$ cat src/rtl/fetch_decode_pkg.sv
// Shared constants for the fetch/decode stage: opcode, ALU op, nsel codes and IR field positions.
// The optional halt feature in fetch_decode is enabled with the FETCH_HALT_EN macro.
package fetch_decode_pkg;

  typedef enum logic [2:0] {
    OPC_LDR  = 3'b011,
    OPC_STR  = 3'b100,
    OPC_ALU  = 3'b101,
    OPC_MOV  = 3'b110,
    OPC_HALT = 3'b111
  } opcode_e;

  typedef enum logic [1:0] {
    OP_ADD = 2'b00,
    OP_CMP = 2'b01,
    OP_AND = 2'b10,
    OP_MVN = 2'b11
  } aluop_e;

  typedef enum logic [1:0] {
    NSEL_RN  = 2'b00,
    NSEL_RD  = 2'b01,
    NSEL_RM  = 2'b10,
    NSEL_RSV = 2'b11
  } nsel_e;

  // IR field positions (16-bit instruction word)
  localparam int OPC_MSB   = 15;
  localparam int OPC_LSB   = 13;
  localparam int OP_MSB    = 12;
  localparam int OP_LSB    = 11;
  localparam int RN_MSB    = 10;
  localparam int RN_LSB    = 8;
  localparam int RD_MSB    = 7;
  localparam int RD_LSB    = 5;
  localparam int SH_MSB    = 4;
  localparam int SH_LSB    = 3;
  localparam int RM_MSB    = 2;
  localparam int RM_LSB    = 0;
  localparam int IMM5_MSB  = 4;
  localparam int IMM8_MSB  = 7;

  // imm5 shares bits with the shift field on memory instructions
  function automatic logic shift_is_imm(input logic [2:0] opc);
    return (opc == OPC_LDR) || (opc == OPC_STR);
  endfunction

endpackage

$ cat src/rtl/fetch_decode_dff.sv
// Parameterised D flip-flop with synchronous active-high reset to a fixed value.
module DFlipFlop #(
  parameter int          W       = 1,
  parameter logic [W-1:0] RST_VAL = '0
) (
  input  logic         clk,
  input  logic         reset,
  input  logic [W-1:0] d,
  output logic [W-1:0] q
);

  always_ff @(posedge clk) begin
    if (reset) q <= RST_VAL;
    else       q <= d;
  end

endmodule

$ cat src/rtl/fetch_decode_instr_dec.sv
// Purely combinational instruction decode: field extraction, shift forcing,
// register-number select and immediate sign extension.
module instr_dec
  import fetch_decode_pkg::*;
#(
  parameter int DATA_W = 16
) (
  input  logic [DATA_W-1:0] ir,
  input  logic [1:0]        nsel,
  output logic [2:0]        opcode,
  output logic [1:0]        op,
  output logic [1:0]        shift,
  output logic [2:0]        readnum,
  output logic [2:0]        writenum,
  output logic [DATA_W-1:0] sximm5,
  output logic [DATA_W-1:0] sximm8
);

  logic [2:0] rn, rd, rm, regsel;

  assign opcode = ir[OPC_MSB:OPC_LSB];
  assign op     = ir[OP_MSB:OP_LSB];
  assign rn     = ir[RN_MSB:RN_LSB];
  assign rd     = ir[RD_MSB:RD_LSB];
  assign rm     = ir[RM_MSB:RM_LSB];

  assign shift = shift_is_imm(opcode) ? 2'b00 : ir[SH_MSB:SH_LSB];

  always_comb begin
    regsel = 3'b000;
    case (nsel)
      NSEL_RN: regsel = rn;
      NSEL_RD: regsel = rd;
      NSEL_RM: regsel = rm;
      default: regsel = 3'b000;
    endcase
  end

  assign readnum  = regsel;
  assign writenum = regsel;

  assign sximm5 = {{(DATA_W-5){ir[IMM5_MSB]}}, ir[IMM5_MSB:0]};
  assign sximm8 = {{(DATA_W-8){ir[IMM8_MSB]}}, ir[IMM8_MSB:0]};

endmodule

$ cat src/rtl/fetch_decode.sv
// Fetch/decode stage: PC, IR, fetch counter, RAM address mux and store gating.
// Define FETCH_HALT_EN to make opcode 111 latch a sticky halt that freezes fetch.
module fetch_decode
  import fetch_decode_pkg::*;
#(
  parameter int DATA_W = 16,
  parameter int ADDR_W = 8,
  parameter int CNT_W  = 16
) (
  input  logic              clk,
  input  logic              reset,
  input  logic              loadpc,
  input  logic              loadir,
  input  logic              msel,
  input  logic              mwrite,
  input  logic [1:0]        nsel,
  input  logic [DATA_W-1:0] c_in,
  input  logic [DATA_W-1:0] mdata,
  output logic [ADDR_W-1:0] mem_addr,
  output logic              mem_write,
  output logic [ADDR_W-1:0] pc,
  output logic [DATA_W-1:0] ir,
  output logic [2:0]        opcode,
  output logic [1:0]        op,
  output logic [1:0]        shift,
  output logic [2:0]        readnum,
  output logic [2:0]        writenum,
  output logic [DATA_W-1:0] sximm5,
  output logic [DATA_W-1:0] sximm8,
  output logic [CNT_W-1:0]  fetch_count,
  output logic              halted
);

  logic [ADDR_W-1:0] pc_q, pc_d;
  logic [DATA_W-1:0] ir_q, ir_d;
  logic [CNT_W-1:0]  cnt_q, cnt_d;
  logic              first_q, first_d;
  logic              halted_q;
  logic              pc_en, ir_en;

`ifdef FETCH_HALT_EN
  logic halted_d;
  assign halted_d = halted_q | (ir_en && (mdata[OPC_MSB:OPC_LSB] == OPC_HALT));

  DFlipFlop #(.W(1), .RST_VAL(1'b0)) u_halt_ff (
    .clk(clk), .reset(reset), .d(halted_d), .q(halted_q)
  );
`else
  assign halted_q = 1'b0;
`endif

  assign pc_en = loadpc & ~halted_q;
  assign ir_en = loadir & ~halted_q;

  // First PC strobe after reset only disarms first_fetch so word 0 is fetched.
  assign pc_d    = !pc_en ? pc_q : (first_q ? pc_q : pc_q + 1'b1);
  assign first_d = pc_en ? 1'b0 : first_q;
  assign ir_d    = ir_en ? mdata : ir_q;
  assign cnt_d   = (ir_en && !(&cnt_q)) ? cnt_q + 1'b1 : cnt_q;

  DFlipFlop #(.W(ADDR_W), .RST_VAL('0)) u_pc_ff (
    .clk(clk), .reset(reset), .d(pc_d), .q(pc_q)
  );

  DFlipFlop #(.W(1), .RST_VAL(1'b1)) u_first_ff (
    .clk(clk), .reset(reset), .d(first_d), .q(first_q)
  );

  DFlipFlop #(.W(DATA_W), .RST_VAL('0)) u_ir_ff (
    .clk(clk), .reset(reset), .d(ir_d), .q(ir_q)
  );

  DFlipFlop #(.W(CNT_W), .RST_VAL('0)) u_cnt_ff (
    .clk(clk), .reset(reset), .d(cnt_d), .q(cnt_q)
  );

  assign mem_addr  = msel ? c_in[ADDR_W-1:0] : pc_q;
  assign mem_write = mwrite & msel & ~halted_q;

  assign pc          = pc_q;
  assign ir          = ir_q;
  assign fetch_count = cnt_q;
  assign halted      = halted_q;

  instr_dec #(.DATA_W(DATA_W)) u_dec (
    .ir       (ir_q),
    .nsel     (nsel),
    .opcode   (opcode),
    .op       (op),
    .shift    (shift),
    .readnum  (readnum),
    .writenum (writenum),
    .sximm5   (sximm5),
    .sximm8   (sximm8)
  );

endmodule

$ cat config.mk
export PLATFORM = asap7
export DESIGN_NAME = fetch_decode
export DESIGN_NICKNAME = d
export VERILOG_FILES = /design/src/rtl/fetch_decode_pkg.sv /design/src/rtl/fetch_decode_dff.sv /design/src/rtl/fetch_decode_instr_dec.sv /design/src/rtl/fetch_decode.sv
export SDC_FILE = /design/constraint.sdc
export NUM_CORES = 1
export LEC_CHECK = 0
export ABC_CLOCK_PERIOD_IN_PS = 200
export BUFFER_PORTS_ARGS = -buffer_cell BUFx4_ASAP7_75t_R
export CELL_PAD_IN_SITES_DETAIL_PLACEMENT = 0
export CELL_PAD_IN_SITES_GLOBAL_PLACEMENT = 1
export CORE_MARGIN = 2
export CORE_UTILIZATION = 30
export CORNER = BC
export DETAILED_ROUTE_END_ITERATION = 8
export HOLD_SLACK_MARGIN = 5.0
export MAX_ROUTING_LAYER = M5
export PLACE_DENSITY_LB_ADDON = 0.1
export SKIP_LAST_GASP = 1
export SLEW_MARGIN = 20
export SYNTH_ARGS = -nofsm -noshare
export SYNTH_HDL_FRONTEND = slang
export SYNTH_SLANG_ARGS = --single-unit
$ cat constraint.sdc
# times in ps, capacitances in fF
create_clock -name clk -period 200 [get_ports clk]
set_input_delay 50 -clock clk [delete_from_list [all_inputs] [get_ports clk]]
set_output_delay 50 -clock clk [all_outputs]
set_load 0.5 [all_outputs]
$ cat asap7_excerpts/config.mk
# From asap7/config.mk (excerpt)
# A value set with ?= is a default, which the design's own settings replace.
export DONT_USE_CELLS          = *x1p*_ASAP7* *xp*_ASAP7*
export DONT_USE_CELLS          += SDF* ICG*
export PLACE_DENSITY ?= 0.60
export MIN_ROUTING_LAYER       ?= M2
export MIN_CLK_ROUTING_LAYER   ?= M4
export MAX_ROUTING_LAYER       ?= M7
$ cat asap7_excerpts/tech.lef
# From asap7/lef/asap7_tech_1x_201209.lef (excerpt)
LAYER M1
  TYPE ROUTING ;
  DIRECTION VERTICAL ;
  PITCH 0.036 ;
  WIDTH 0.018 ;
END M1
LAYER M2
  TYPE ROUTING ;
  DIRECTION HORIZONTAL ;
  WIDTH 0.018 ;
  PITCH 0.045 0.036 ;
END M2
LAYER M3
  TYPE ROUTING ;
  DIRECTION VERTICAL ;
  PITCH 0.036 ;
  WIDTH 0.018 ;
END M3
LAYER M4
  TYPE ROUTING ;
  DIRECTION HORIZONTAL ;
  PITCH 0.048 ;
  WIDTH 0.024 ;
END M4
LAYER M5
  TYPE ROUTING ;
  DIRECTION VERTICAL ;
  PITCH 0.048 ;
  WIDTH 0.024 ;
END M5
LAYER M6
  TYPE ROUTING ;
  DIRECTION HORIZONTAL ;
  PITCH 0.064 ;
  WIDTH 0.032 ;
END M6
LAYER M7
  TYPE ROUTING ;
  DIRECTION VERTICAL ;
  PITCH 0.064 ;
  WIDTH 0.032 ;
  TYPE ROUTING ;
  DIRECTION VERTICAL ;
END M7
# From asap7/lef/asap7sc7p5t_28_R_1x_220121a.lef (excerpt)
SITE asap7sc7p5t
  CLASS CORE ;
  SIZE 0.054 BY 0.270 ;
END asap7sc7p5t
$ cat asap7_excerpts/setRC.tcl
# From asap7/setRC.tcl (excerpt)
# Resistance in kohm and capacitance in fF, per um of wire. Final timing uses extracted values instead.
set_layer_rc -layer M2 -resistance 4.62311E-02 -capacitance 1.84542E-01
set_layer_rc -layer M3 -resistance 3.63251E-02 -capacitance 1.53955E-01
set_layer_rc -layer M4 -resistance 2.03083E-02 -capacitance 1.89434E-01
set_layer_rc -layer M5 -resistance 1.93005E-02 -capacitance 1.71593E-01
set_layer_rc -layer M6 -resistance 1.18619E-02 -capacitance 1.76146E-01
set_layer_rc -layer M7 -resistance 1.25311E-02 -capacitance 1.47030E-01
set_wire_rc -signal -resistance 3.23151E-02 -capacitance 1.73323E-01
set_wire_rc -clock -resistance 5.13971E-02 -capacitance 1.44549E-01
$ cat asap7_excerpts/cells.lib
/* Excerpt of the cell library that the flow read, with its values unchanged. It holds, for a
   selection of cell families, the type with the most total area after synthesis (run 1). Some cells
   of the worst setup path after layout (run 1) are included. Some of that path's arcs have their
   delay table, in full. Where several tables fit an arc's edges, the slowest sets its delay; tables
   that set no delay on this path are left out. All files have the units and conditions of the
   first. Other cells, attributes and tables are omitted. */
/* asap7/lib/NLDM/asap7sc7p5t_INVBUF_RVT_FF_nldm_220122.lib.gz */
library (asap7sc7p5t_INVBUF_RVT_FF_nldm_211120) {
  delay_model : table_lookup;
  capacitive_load_unit (1,ff);
  leakage_power_unit : "1pW";
  time_unit : "1ps";
  voltage_unit : "1V";
  input_threshold_pct_fall : 50;
  input_threshold_pct_rise : 50;
  nom_temperature : 0;
  nom_voltage : 0.77;
  output_threshold_pct_fall : 50;
  output_threshold_pct_rise : 50;
  slew_lower_threshold_pct_fall : 10;
  slew_lower_threshold_pct_rise : 10;
  slew_upper_threshold_pct_fall : 90;
  slew_upper_threshold_pct_rise : 90;
  operating_conditions (PVT_0P77V_0C) {
    process : 1;
    temperature : 0;
    voltage : 0.77;
  }
  lu_table_template (delay_template_7x7_x1) {
    variable_1 : input_net_transition;
    variable_2 : total_output_net_capacitance;
  }
  cell (BUFx2_ASAP7_75t_R) {
    area : 0.0729;
    leakage_power () {
      value : 86.9786;
    }
    pin (Y) {
      direction : output;
      function : "A";
      max_capacitance : 92.16;
    }
    pin (A) {
      direction : input;
      capacitance : 0.577042;
      rise_capacitance : 0.577042;
      fall_capacitance : 0.576706;
    }
  }
  cell (BUFx4f_ASAP7_75t_R) {
    area : 0.11664;
    pin (Y) {
      direction : output;
      function : "A";
      max_capacitance : 184.32;
      timing () {
        related_pin : "A";
        timing_sense : positive_unate;
        timing_type : combinational;
        cell_rise (delay_template_7x7_x1) {
          index_1 ("5, 10, 20, 40, 80, 160, 320");
          index_2 ("2.88, 5.76, 11.52, 23.04, 46.08, 92.16, 184.32");
          values ( \
            "12.3425, 14.6753, 18.7598, 26.5801, 41.9685, 72.6494, 133.942", \
            "13.8758, 16.171, 20.2855, 28.1012, 43.4944, 74.1824, 135.469", \
            "16.5135, 18.815, 22.9114, 30.6994, 46.1162, 76.8044, 138.095", \
            "20.0382, 22.4149, 26.6022, 34.4183, 49.7349, 80.5234, 141.855", \
            "24.6329, 27.1057, 31.3138, 39.1636, 54.6129, 85.3131, 146.661", \
            "30.3348, 32.9988, 37.4095, 45.1597, 60.6023, 91.2461, 152.452", \
            "36.7901, 39.8875, 44.6606, 52.694, 67.7352, 98.6292, 159.502" \
          );
        }
      }
    }
    pin (A) {
      direction : input;
      capacitance : 1.08995;
      rise_capacitance : 1.08995;
      fall_capacitance : 1.08939;
    }
  }
}
/* asap7/lib/NLDM/asap7sc7p5t_OA_RVT_FF_nldm_211120.lib.gz */
library (asap7sc7p5t_OA_RVT_FF_nldm_211120) {
  lu_table_template (delay_template_7x7_x1) {
    variable_1 : input_net_transition;
    variable_2 : total_output_net_capacitance;
  }
  cell (OA211x2_ASAP7_75t_R) {
    area : 0.11664;
    leakage_power () {
      value : 109.87;
    }
    pin (Y) {
      direction : output;
      function : "(A1 * B * C) + (A2 * B * C)";
      max_capacitance : 92.16;
    }
    pin (A1) {
      direction : input;
      capacitance : 0.541166;
      rise_capacitance : 0.536639;
      fall_capacitance : 0.541166;
    }
    pin (A2) {
      direction : input;
      capacitance : 0.570419;
      rise_capacitance : 0.570067;
      fall_capacitance : 0.570419;
    }
    pin (B) {
      direction : input;
      capacitance : 0.437017;
      rise_capacitance : 0.437017;
      fall_capacitance : 0.430291;
    }
    pin (C) {
      direction : input;
      capacitance : 0.447261;
      rise_capacitance : 0.447261;
      fall_capacitance : 0.439142;
    }
  }
  cell (OAI22x1_ASAP7_75t_R) {
    area : 0.1458;
    pin (Y) {
      direction : output;
      function : "(!A1 * !A2) + (!B1 * !B2)";
      max_capacitance : 46.08;
      timing () {
        related_pin : "B2";
        timing_sense : negative_unate;
        timing_type : combinational;
        when : "(A1 * A2 * !B1)";
        cell_rise (delay_template_7x7_x1) {
          index_1 ("5, 10, 20, 40, 80, 160, 320");
          index_2 ("0.72, 1.44, 2.88, 5.76, 11.52, 23.04, 46.08");
          values ( \
            "9.09198, 10.9648, 14.7041, 22.0739, 36.6893, 65.9512, 124.413", \
            "10.5679, 12.4544, 16.2053, 23.5387, 38.2079, 67.4672, 125.883", \
            "13.3828, 15.5821, 19.3316, 26.7083, 41.3248, 70.5463, 128.942", \
            "17.3415, 20.1724, 25.0231, 33.3011, 47.9456, 77.0827, 135.47", \
            "22.9817, 26.5507, 32.705, 43.5239, 60.7342, 89.7063, 147.82", \
            "31.2445, 35.6976, 43.6469, 57.5234, 79.8797, 115.484, 173.973", \
            "44.0227, 49.9392, 59.8171, 77.4801, 106.697, 152.831, 225.457" \
          );
        }
      }
    }
    pin (A1) {
      direction : input;
      capacitance : 1.19764;
      rise_capacitance : 1.18129;
      fall_capacitance : 1.19764;
    }
    pin (A2) {
      direction : input;
      capacitance : 1.33519;
      rise_capacitance : 1.33519;
      fall_capacitance : 1.33423;
    }
    pin (B1) {
      direction : input;
      capacitance : 1.10439;
      rise_capacitance : 1.10301;
      fall_capacitance : 1.10439;
    }
    pin (B2) {
      direction : input;
      capacitance : 1.24926;
      rise_capacitance : 1.24926;
      fall_capacitance : 1.23281;
    }
  }
}
/* asap7/lib/NLDM/asap7sc7p5t_SEQ_RVT_FF_nldm_220123.lib */
library (asap7sc7p5t_SEQ_RVT_FF_nldm_220123) {
  cell (DFFHQNx1_ASAP7_75t_R) {
    area : 0.2916;
    leakage_power () {
      value : 150.698;
    }
    pin (QN) {
      direction : output;
      function : "IQN";
      max_capacitance : 46.08;
    }
    pin (CLK) {
      direction : input;
      capacitance : 0.52201;
      rise_capacitance : 0.517449;
      fall_capacitance : 0.52201;
    }
    pin (D) {
      direction : input;
      capacitance : 0.62135;
      rise_capacitance : 0.62135;
      fall_capacitance : 0.619256;
    }
    ff (IQN,IQNN) {
      clocked_on : "CLK";
      next_state : "!D";
    }
  }
}
Word level (Yosys, flattened, before mapping)
Cells that the tools add are included.
{ "word_totals": {"reg_bits": 41, "latchBits": 0, "mem_bits_rw": 0, "rom_bits": 0, "inputBits": 40, "out_inout_bits": 95, "memories": 0} }
{ "op_classes": {"addsub": 2, "n_mul": 0, "n_div": 0, "n_lt_le_gt_ge": 0, "n_eq_ne": 4, "shifts": 0, "n_mux": 3, "bitwise": 2, "n_reduce_logical": 6} }
{ "op_table": {"columns": ["cell", "n"], "rows": [
  ["adder 16 x 1 -> 16 bit, second input constant", 1],
  ["AND reduction 16 bit", 1],
  ["one-hot mux 3 bit (3 select lines)", 1],
  ["adder 8 x 1 -> 8 bit, second input constant", 1],
  ["2-to-1 mux 8 bit", 1],
  ["== test 3 x 2 -> 1 bit, second input constant", 1],
  ["== test 3 bit, second input constant", 1],
  ["== test 2 x 1 -> 1 bit, second input constant", 1],
  ["== test 2 bit, second input constant", 1],
  ["zero test 2 bit", 1],
  ["2-to-1 mux 2 bit", 1],
  ["AND reduction 2 bit", 1],
  ["bitwise AND 1 bit", 1],
  ["logical AND 1 bit", 1],
  ["zero test 1 bit", 1],
  ["logical OR 1 bit", 1],
  ["inverter 1 bit", 1]
]} }

Depth between registers and ports, before layout
Gate-level depths: netlist (run 1).
{ "depth": {"word_depth": 3, "depth_mapped": 6, "mapped_depth_nobuf": 5} }

By module
A second synthesis (run 1) with hierarchy kept.
{ "hier_totals": {"hier_cells": 309, "hier_area_um2": 36.742} }
{ "by_module_without_submodules": {"columns": ["module", "instances", "cells_per_inst", "area_each_um2"], "rows": [
  ["DFlipFlop (u_cnt_ff ...)", 2, 50, 7.698],
  ["fetch_decode", 1, 124, 12.830],
  ["instr_dec", 1, 57, 4.534],
  ["DFlipFlop (u_pc_ff)", 1, 25, 3.470],
  ["DFlipFlop (u_first_ff)", 1, 3, 0.510]
]} }

Worst setup path after synthesis (run 1)
Ideal clock, no wire load.
{ "synth_path": {"path_kind": "reg2reg", "from": "register u_cnt_ff.q[2]", "to": "register u_cnt_ff.q[14]", "setup_time_ps": 15.2, "t_arrival_ps": 182.6, "t_required_ps": 184.8, "slack_ps": 2.2, "path_stages_with_launch": 6, "path_buffers": 0, "synth_period_minus_slack_ps": 197.8, "path_cell_list": "DFFHQNx1 -> OR4x2 -> OR3x2 -> OR4x2 -> OAI21x1 -> AND3x2"} }
{ "synth_between": {"elab_chain_len": 3, "elab_cells_between_ends": 4, "cone_classes": "1 x add/sub; 3 x reduce/logical"} }
{ "synth_rtl": {"columns": ["item", "line_no", "text"], "rows": [
  ["start, declared", "fetch_decode_dff.sv:9", "output logic [W-1:0] q"],
  ["start signal, assigned", "fetch_decode_dff.sv:13", "if (reset) q <= RST_VAL;"],
  ["start signal, assigned", "fetch_decode_dff.sv:14", "else q <= d;"],
  ["parallel branches: the longest is 3 deep, another holds adder 16 x 1 -> 16 bit", null, null]
]} }
Several ways; the timed one is not identified.
A chain may end at the register's enable or synchronous reset.

Worst setup path after layout (run 1)
{ "layout_path": {"from": "register u_ir_ff.q[6]", "to": "output port writenum[1]"} }
{ "layout_between": {"elab_chain_len": 1} }
{ "layout_rtl": {"columns": ["item", "line_no", "text"], "rows": [
  ["start, declared", "fetch_decode_dff.sv:9", null],
  ["start signal, assigned", "fetch_decode_dff.sv:13", null],
  ["start signal, assigned", "fetch_decode_dff.sv:14", null],
  ["one-hot mux 3 bit (3 select lines)", "fetch_decode_instr_dec.sv:31", "case (nsel)"],
  ["end, declared", "fetch_decode.sv:27", "output logic [2:0] writenum,"]
]} }
Every way passes these cells.

Use of the excerpt's cells after synthesis (run 1)
{ "synth_cells_by_type": {"columns": ["cell", "n", "total_area_um2"], "rows": [
  ["DFFHQNx1", 41, 11.956],
  ["BUFx2", 51, 3.718],
  ["OA211x2", 21, 2.449],
  ["OAI22x1", 3, 0.437],
  ["other types (23)", 161, 13.370],
  ["all cells", 277, 31.930]
]} }

Slew, load and delay along the final worst setup path (run 1)
Extracted parasitics: loads include the wires, and delays are computed at the effective capacitance, not at the whole load.
{ "layout_path_start": {"path_kind": "reg2out", "launch_clk_at_ps": 39.7} }
{ "layout_arcs": {"columns": ["cell", "pins", "edges", "wire_delay_in_ps", "input_transition_ps", "output_load_fF", "arc_delay_ps", "out_arrival_ps"], "rows": [
  ["DFFHQNx1", "CLK -> QN", "rise -> fall", 0.0, 28.1, 1.54, 42.0, 81.7],
  ["AND2x2", "A -> Y", "fall -> fall", 0.1, 18.0, 0.85, 18.2, 100.0],
  ["AO21x1", "B -> Y", "fall -> fall", 0.1, 5.9, 1.37, 17.1, 117.2],
  ["OAI22x1", "B2 -> Y", "fall -> rise", 0.1, 10.6, 2.41, 15.1, 132.5],
  ["BUFx4f", "A -> Y", "rise -> rise", 0.2, 24.3, 0.89, 15.7, 148.4]
]} }
{ "layout_path_end": {"t_arrival_ps": 148.5, "t_required_ps": 150.0, "slack_ps": 1.5} }

==> impl_metrics.ini, run 1 <==
[global_route]
track_usage_pct = 6.43
grt_overflow = 0
grt_pass1_wl_microns = 1300
grt_pass1_vias = 2448
grt_max_degree = 25

[routing]
drcViolationCount = 0
wl_m3_microns = 356
avgViaCountPerCell = 5.57
dr_total_vias = 2588
wl_m2_microns = 330
wl_microns = 844
m4_length_microns = 88
dr.first_iter.drc_count = 32
final_antenna_net_count = 0
drtPass1Iterations = 2
routedWlPerCell_microns = 1.82

[power]
pwr-share-seq_pct = 46.4
vdd_drop_max_v = 0.00569
p_sw_w = 0.000166
sw_frac_of_total_pct = 23.5
p_per_area_mw_per_mm2 = 15000
p_int_w = 0.000539
p_total_w = 0.000704
p_leak_nw = 32.1
clkPwrFrac_pct = 29.8
pwr-share-comb_pct = 23.8

[final_layout]
drive_gt1_share_pct = 55.5
diodes = 0
layout_common_cells = BUFx4, INVx1, DFFHQNx1, BUFx3, NAND2x1
area_delta_synth_final_pct = 46.9
final-instance-count-excl-fill = 465
mostFrequentLayoutCell = BUFx4
num-nets-final = 430

[yosys]
ys_ff_latch = 41
ys_warn_count = 1
synth_seq_area_share_pct = 37.4
avgSynthCellArea_sq_um = 0.115
yosys.cell_types.count = 27
synthCells = 277
syn_area_sq_um = 31.9
synth_fp_nets = 317

[cts]
clkTransAtPathRegs_ps = 29
cts_max_level = 2
clock-sinks = 41
clockRootBuffer = BUFx2
clk_path_buf_depth = 2
cts_tree = built
holdBufCountCts = 0
cts_buffers = 5
insertion_delay_ps = 40

[floorplan]
initial_core_util_pct = 31.2
die_area_sq_um = 205
rows = 37
fp.dieW_microns = 14.3
die_h_microns = 14.3
top_level_ports = 135
core_sq_um = 102

[status]
outcome = complete, no violations

[sta]
worst_pin_slew_ps = 45.7
rsz0062_at_grt = yes
final.min_clock_period_ps = 198
whs_ps = 18.6
hold_viol_final = 0
relSlewSlack_pct = 85.7
finClkSkew_ps = 4.20
fmax_mhz = 5040
fin_crit_sh_pct = 99.2
final-max-slew-violation-count = 0
setup_violations = 0

[critical_path]
required_ps = 150
critPathLaunchType = flop
worstSetupPathType = flop to primary output
path_cells = AND2x2 -> AO21x1 -> OAI22x1 -> BUFx4f
critPathArrivalTime_ps = 148
cpLargestDelayFamily = flip-flops
slowest_stage = DFFHQNx1
cp_max_fo = 2
worst-path-buf-inv = 1
max_stage_delay_ps = 42
cp-end-kind = primary output

[flow_run]
cap_violations = 0

[min_path]
hold_class = primary input to flop

[placement]
place_congestion = 0.544
dp_hpwl_microns = 722
place_inst = 448
port_buffers = 125
[final timing paths]
kind,slack (ps),to,cells after the start,from
hold reg to reg,36,u_first_ff.q,1,u_first_ff.q
setup reg to reg,9,u_cnt_ff.q[14],5,u_cnt_ff.q[3]
hold / removal,19,u_cnt_ff.q[15],2,reset
setup / recovery,2,writenum[1],4,u_ir_ff.q[6]
[kinds of logic (layout without fill, tap and decap cells)]
| group | after synthesis | count (layout) | synth area share, % |
|---|---|---|---|
| buffers and inverters | 98 | 212 | 18.2 |
| AND/OR/NAND/NOR | 82 | 82 | 23.7 |
| AO/OA/AOI/OAI | 46 | 46 | 15.9 |
| flip-flops | 41 | 41 | 37.4 |
| XOR/XNOR | 9 | 9 | 4.57 |
| other | 1 | 1 | 0.137 |
[routing by layer]
layer  share of wire, %  GRT usage (%)  vias to the layer above
M7                    0              -                        -
M6                    0              -                        0
M5                  8.2           2.75                        0
M4                   10           2.99                       71
M3                   42           8.77                      166
M2                   39           9.92                     1278
M1                    -              -                     1073
[synth_stat cells, drive strengths merged]
master,number,area share [%]
BUF,52,12
INV,46,6.3
DFFHQN,41,37
NAND2,24,6.6
OA211,21,7.7
AO21,15,4.1
AND2,13,3.6
AND3,12,3.3
OR3,11,3.3
NOR2,10,2.7
XNOR2,9,4.6
OAI21,5,1.8
OR4,5,1.7
OAI22,3,1.4
OR5,3,1.1
AND4,2,0.64
AOI211,1,0.55
AOI21,1,0.37
NOR3,1,0.50
OR2,1,0.27
TIELO,1,0.14
[sequential cells by signal (all words and copies together) (netlist names)]
signal,flops
u_ir_ff.q,16
u_cnt_ff.q,16
u_pc_ff.q,8
u_first_ff.q,1
[stage by stage]
stage	setup TNS, ps	cell area [sq um]	setup WS [ps]	util, %
global route	-41.5	46.9	-5.83	45.8
floorplan	0	31.9	2.18	-
finish	0	46.9	1.53	45.8
global placement	0	45.1	2.55	44.0
detailed placement	0	45.1	2.95	44.0
CTS	-2.00	46.9	-0.810	45.7
[power groups by stage]
stage / Clock, W / Sequential [W] / Combinational, W
6_report: 0.000210 / 0.000327 / 0.000168
5_1_grt: 0.000222 / 0.000328 / 0.000177
4_1_cts: 0.000215 / 0.000327 / 0.000171
3_5_place_dp: 0 / 0.000340 / 0.000162
3_3_place_gp: 0 / 0.000340 / 0.000161
2_1_floorplan: 0 / 0.000341 / 0.0000782
[what timing repair did]
item,4_1_cts,5_1_grt
pin swaps,4,3
endpoints found under the setup margin,8,18
gates resized for setup,3,3
setup buffers,9,0
cloned,0,0
[layout make-up]
| type | instances | area, sq um |
|---|---|---|
| Clock buffer | 8 | 0.904 |
| Fill cell | 556 | 55.6 |
| Inverter | 46 | 2.04 |
| Multi-Input combinational cell | 137 | 14.1 |
| Sequential cell | 41 | 12.0 |
| Tap cell | 74 | 2.16 |
| Tie cell | 1 | 0.0437 |
| Timing Repair Buffer | 158 | 15.7 |
No activity file was read; power rests on OpenSTA's default activity.
==> inputs of run 2 (changes only) <==
--- a/config.mk
+++ b/config.mk
@@ -15,7 +15,7 @@
 export DETAILED_ROUTE_END_ITERATION = 8
 export HOLD_SLACK_MARGIN = 5.0
 export MAX_ROUTING_LAYER = M5
-export PLACE_DENSITY_LB_ADDON = 0.1
+export PLACE_DENSITY = 0.75
 export SKIP_LAST_GASP = 1
 export SLEW_MARGIN = 20
 export SYNTH_ARGS = -nofsm -noshare
==> impl_metrics.ini, run 2 (synthesis gave the netlist of run 1 again) <==
[status]
outcome = finished with violations
violations = setup timing

[final_layout]
postLayoutCoreUtil_pct = 45.8
area_delta_synth_final_pct = 47.0
diodes = 0
top_regs = u_cnt_ff.q: 16 flops, u_ir_ff.q: 16 flops, u_pc_ff.q: 8 flops
multi_input_area_sq_um = 14.1
drive_gt1_share_pct = 55.3
layout_common_cells = BUFx4, INVx1, DFFHQNx1, BUFx3, NAND2x1
mostFrequentLayoutCell = BUFx4
final_area_sq_um = 46.9
regArea_sq_um = 12.0
nFillCells = 561
num-nets-final = 428

[routing]
drcViolationCount = 0
drtPass1Iterations = 3
dr.first_iter.drc_count = 56
wl_microns = 851
routedWlPerCell_microns = 1.84
dr_total_vias = 2552
final_antenna_net_count = 0
avgViaCountPerCell = 5.51

[cts]
clockRootBuffer = BUFx2
clk_path_buf_depth = 2
clock-sinks = 41
cts_max_level = 2
holdBufCountCts = 0
cts_tree = built
insertion_delay_ps = 41
clkTransAtPathRegs_ps = 30
cts_buffers = 5

[floorplan]
fp.dieW_microns = 14.3
rows = 37
top_level_ports = 135
core_sq_um = 102
die_h_microns = 14.3
die_area_sq_um = 205
initial_core_util_pct = 31.2

[critical_path]
required_ps = 150
critPathLaunchType = flop
cp-end-kind = primary output
worstSetupPathType = flop to primary output
cp_max_fo = 2
critPathArrivalTime_ps = 150

[sta]
relSlewSlack_pct = 75.1
finClkSkew_ps = 3.75
final.min_clock_period_ps = 200
final-max-slew-violation-count = 0
finalWorstSetupSlack_ps = -0.210
fmax_mhz = 4990
finalSetupTns_ps = -0.297
fin_crit_sh_pct = 100
hold_viol_final = 0
worst_pin_slew_ps = 79.8
whs_ps = 16.7
rsz0062_at_grt = yes
setup_violations = 2

[placement]
dp_hpwl_microns = 718
place_congestion = 0.535
dp_worst_setup_slack_ps = 3.46
placed_area_sq_um = 44.8
port_buffers = 125

[power]
vdd_drop_max_v = 0.00488
p_leak_nw = 32.1
p_per_area_mw_per_mm2 = 15300

[min_path]
hold_class = primary input to flop

[global_route]
grt_pass1_vias = 2482
grt_max_degree = 34
track_usage_pct = 6.38
grt_pass1_wl_microns = 1310
grt_overflow = 0

[flow_run]
cap_violations = 0
[run 2: final timing paths]
check / start / end / slack, ps / cells after the start
max: u_ir_ff.q[5] / writenum[0] / -0.2 / 4
min: reset / u_cnt_ff.q[15] / 17 / 2
max reg2reg: u_cnt_ff.q[1] / u_cnt_ff.q[14] / 8 / 5
min reg2reg: u_first_ff.q / u_first_ff.q / 37 / 1
[run 2: layer usage]
metal  wire length (microns)  track usage [%]
M2                       315             9.25
M3                       375             9.39
M4                        86             2.92
M5                        74             2.56
M6                         0                -
M7                         0                -
[run 2: through the flow]
step / total power [W] / std cells
finish: 0.000719 / 463
global route: 0.000743 / 463
CTS: 0.000726 / 461
detailed placement: 0.000500 / 443
global placement: 0.000499 / 443
floorplan: 0.000419 / 277
[run 2: critical path: stages, from the launching register on]
cell      delay, ps
DFFHQNx1         43
AND2x2           17
AO21x1           17
OAI22x1          16
BUFx4f           16
[run 2: report_power, final]
part / total, W / switching [W] / internal [W]
clock: 0.000224 / 0.000109 / 0.000115
combinational: 0.000167 / 0.0000544 / 0.000113
sequential: 0.000328 / 0.00000972 / 0.000319
total: 0.000719 / 0.000173 / 0.000547
[run 2: layout make-up]
class	instances	share of cell area, %
inverter	46	4.32
multi-input combinational	137	30.1
sequential	41	25.5
clock inverter	1	0.155
tap	74	4.60
tie	1	0.0932
timing repair buffer	156	33.3
clock buffer	7	1.96
[run 2: repair_timing]
item,in CTS,in global routing
pin swaps,7,6
setup endpoints to repair,8,20
setup buffers,10,2
resized for setup,5,5
==> inputs of run 3 (changes only) <==
--- a/config.mk
+++ b/config.mk
@@ -12,9 +12,9 @@
 export CORE_MARGIN = 2
 export CORE_UTILIZATION = 30
 export CORNER = BC
+export CTS_CLUSTER_SIZE = 28
 export DETAILED_ROUTE_END_ITERATION = 8
 export HOLD_SLACK_MARGIN = 5.0
-export MAX_ROUTING_LAYER = M5
 export PLACE_DENSITY = 0.75
 export SKIP_LAST_GASP = 1
 export SLEW_MARGIN = 20
==> impl_metrics.ini, run 3 (synthesis gave the netlist of run 1 again) <==
[cts]
clk_path_buf_depth = 2
insertion_delay_ps = 41
cts_max_level = 2
clockRootBuffer = BUFx2
clock-sinks = 41
clkTransAtPathRegs_ps = 30
holdBufCountCts = 0
cts_buffers = 5
cts_tree = built

[sta]
hold_viol_final = 0
fin_crit_sh_pct = 99.0
rsz0062_at_grt = yes
setup_violations = 0
worst_pin_slew_ps = 81.3
final-max-slew-violation-count = 0
final.min_clock_period_ps = 198
whs_ps = 17.6
finClkSkew_ps = 4.10
relSlewSlack_pct = 74.6
fmax_mhz = 5050

[floorplan]
top_level_ports = 135
die_h_microns = 14.3
core_sq_um = 102
rows = 37
fp.dieW_microns = 14.3
die_area_sq_um = 205
initial_core_util_pct = 31.2

[final_layout]
multi_input_area_sq_um = 14.1
drive_gt1_share_pct = 55.0
layout_common_cells = BUFx4, INVx1, DFFHQNx1, BUFx3, NAND2x1
diodes = 0
regArea_sq_um = 12.0
area_delta_synth_final_pct = 45.8
nFillCells = 544
mostFrequentLayoutCell = BUFx4
num-nets-final = 428
top_regs = u_cnt_ff.q: 16 flops, u_ir_ff.q: 16 flops, u_pc_ff.q: 8 flops
final-instance-count-excl-fill = 463

[min_path]
hp-start = reset
hold_depth = 2
hold_class = primary input to flop
hold_path_end = u_cnt_ff.q[6]

[critical_path]
critPathLaunchType = flop
required_ps = 150
slowest_stage = DFFHQNx1
cp-end-kind = primary output
max_stage_delay_ps = 42
critPathArrivalTime_ps = 148
cp-startpoint = u_ir_ff.q[6]
cp_max_fo = 2
reg2reg_depth = 5
path_cells = AND2x2 -> AO21x1 -> OAI22x1 -> BUFx4f
rr_endpoint = u_cnt_ff.q[14]
worstSetupPathType = flop to primary output
r2r_slack_ps = 8
worstReg2RegStart = u_cnt_ff.q[1]

[status]
outcome = complete, no violations

[global_route]
grt_pass1_vias = 2515
grt_max_degree = 34
grt_pass1_wl_microns = 1320
grt_overflow = 0
track_usage_pct = 4.92

[routing]
top_layer_used = M5
wl_m2_microns = 306
dr_total_vias = 2604
routedWlPerCell_microns = 1.83
drtPass1Iterations = 2
final_antenna_net_count = 0
m4_length_microns = 96
drcViolationCount = 0
dr.first_iter.drc_count = 30
wl_m3_microns = 354
wl_microns = 848
avgViaCountPerCell = 5.62

[power]
p_leak_nw = 31.5
p_per_area_mw_per_mm2 = 14000
vdd_drop_max_v = 0.00441

[placement]
place_inst = 444
place_congestion = 0.506
dp_hpwl_microns = 724
port_buffers = 125

[flow_run]
cap_violations = 0
[run 3: cell types whose count changed in the layout (fill, tap and decap cells not counted)]
cell,previous run,this run
BUFx4,117,119
DFFHQNx1,40,41
BUFx2,5,6
BUFx4f,9,7
BUFx24,1,0
DFFHQNx2,1,0
[run 3: critical path: cells and delay by family (launching register included)]
kind / cells / cell delay [ps]
AO/OA/AOI/OAI: 2 / 34
buffers and inverters: 1 / 16
AND/OR/NAND/NOR: 1 / 17
flip-flops: 1 / 42
[run 3: metrics by stage]
stage / area, sq um / utilization [%] / total power, W / TNS, ps / setup WS [ps]
after global placement: 44.8 / 43.8 / 0.000500 / 0 / 3.16
after global routing: 46.5 / 45.4 / 0.000676 / -29.4 / -4.43
after detailed placement: 44.8 / 43.8 / 0.000501 / 0 / 3.17
final: 46.5 / 45.4 / 0.000654 / 0 / 1.99
after floorplan: 31.9 / - / 0.000419 / 0 / 2.18
after CTS: 46.3 / 45.2 / 0.000660 / -3.75 / -3.75
[run 3: timing repair]
| item | in CTS | in global routing |
|---|---|---|
| setup buffers | 9 | 2 |
| pin swaps | 5 | 5 |
| setup endpoints to repair | 8 | 19 |
| resized for setup | 5 | 2 |
[run 3: worst max-delay path by stage]
stage	slack, ps	depth (start not counted)	endpoint
floorplan	2	5	u_cnt_ff.q[14]
global placement	3	6	u_pc_ff.q[7]
detailed placement	3	6	u_pc_ff.q[7]
CTS	-4	4	readnum[1]
global route	-4	4	writenum[0]
finish	2	4	readnum[1]
[run 3: cell type report]
| class | instances | share of cell area [%] |
|---|---|---|
| multi-input combinational | 137 | 30.3 |
| clock inverter | 1 | 0.157 |
| clock buffer | 7 | 1.19 |
| tie | 1 | 0.0940 |
| inverter | 46 | 4.35 |
| tap | 74 | 4.64 |
| sequential | 41 | 25.7 |
| timing repair buffer | 156 | 33.6 |
[run 3: power breakdown]
part,internal [W],switching [W],total (W)
Sequential,0.000318,0.00000956,0.000328
Clock,0.0000551,0.000104,0.000159
Combinational,0.000112,0.0000543,0.000167
Total,0.000486,0.000168,0.000654
[run 3: metal layers]
layer  GRT usage (%)  vias to the layer above
M1                 -                     1068
M5              3.20                        0
M4              3.24                       78
M6                 0                        0
M2              9.18                     1286
M3              8.83                      172
M7                 0                        -
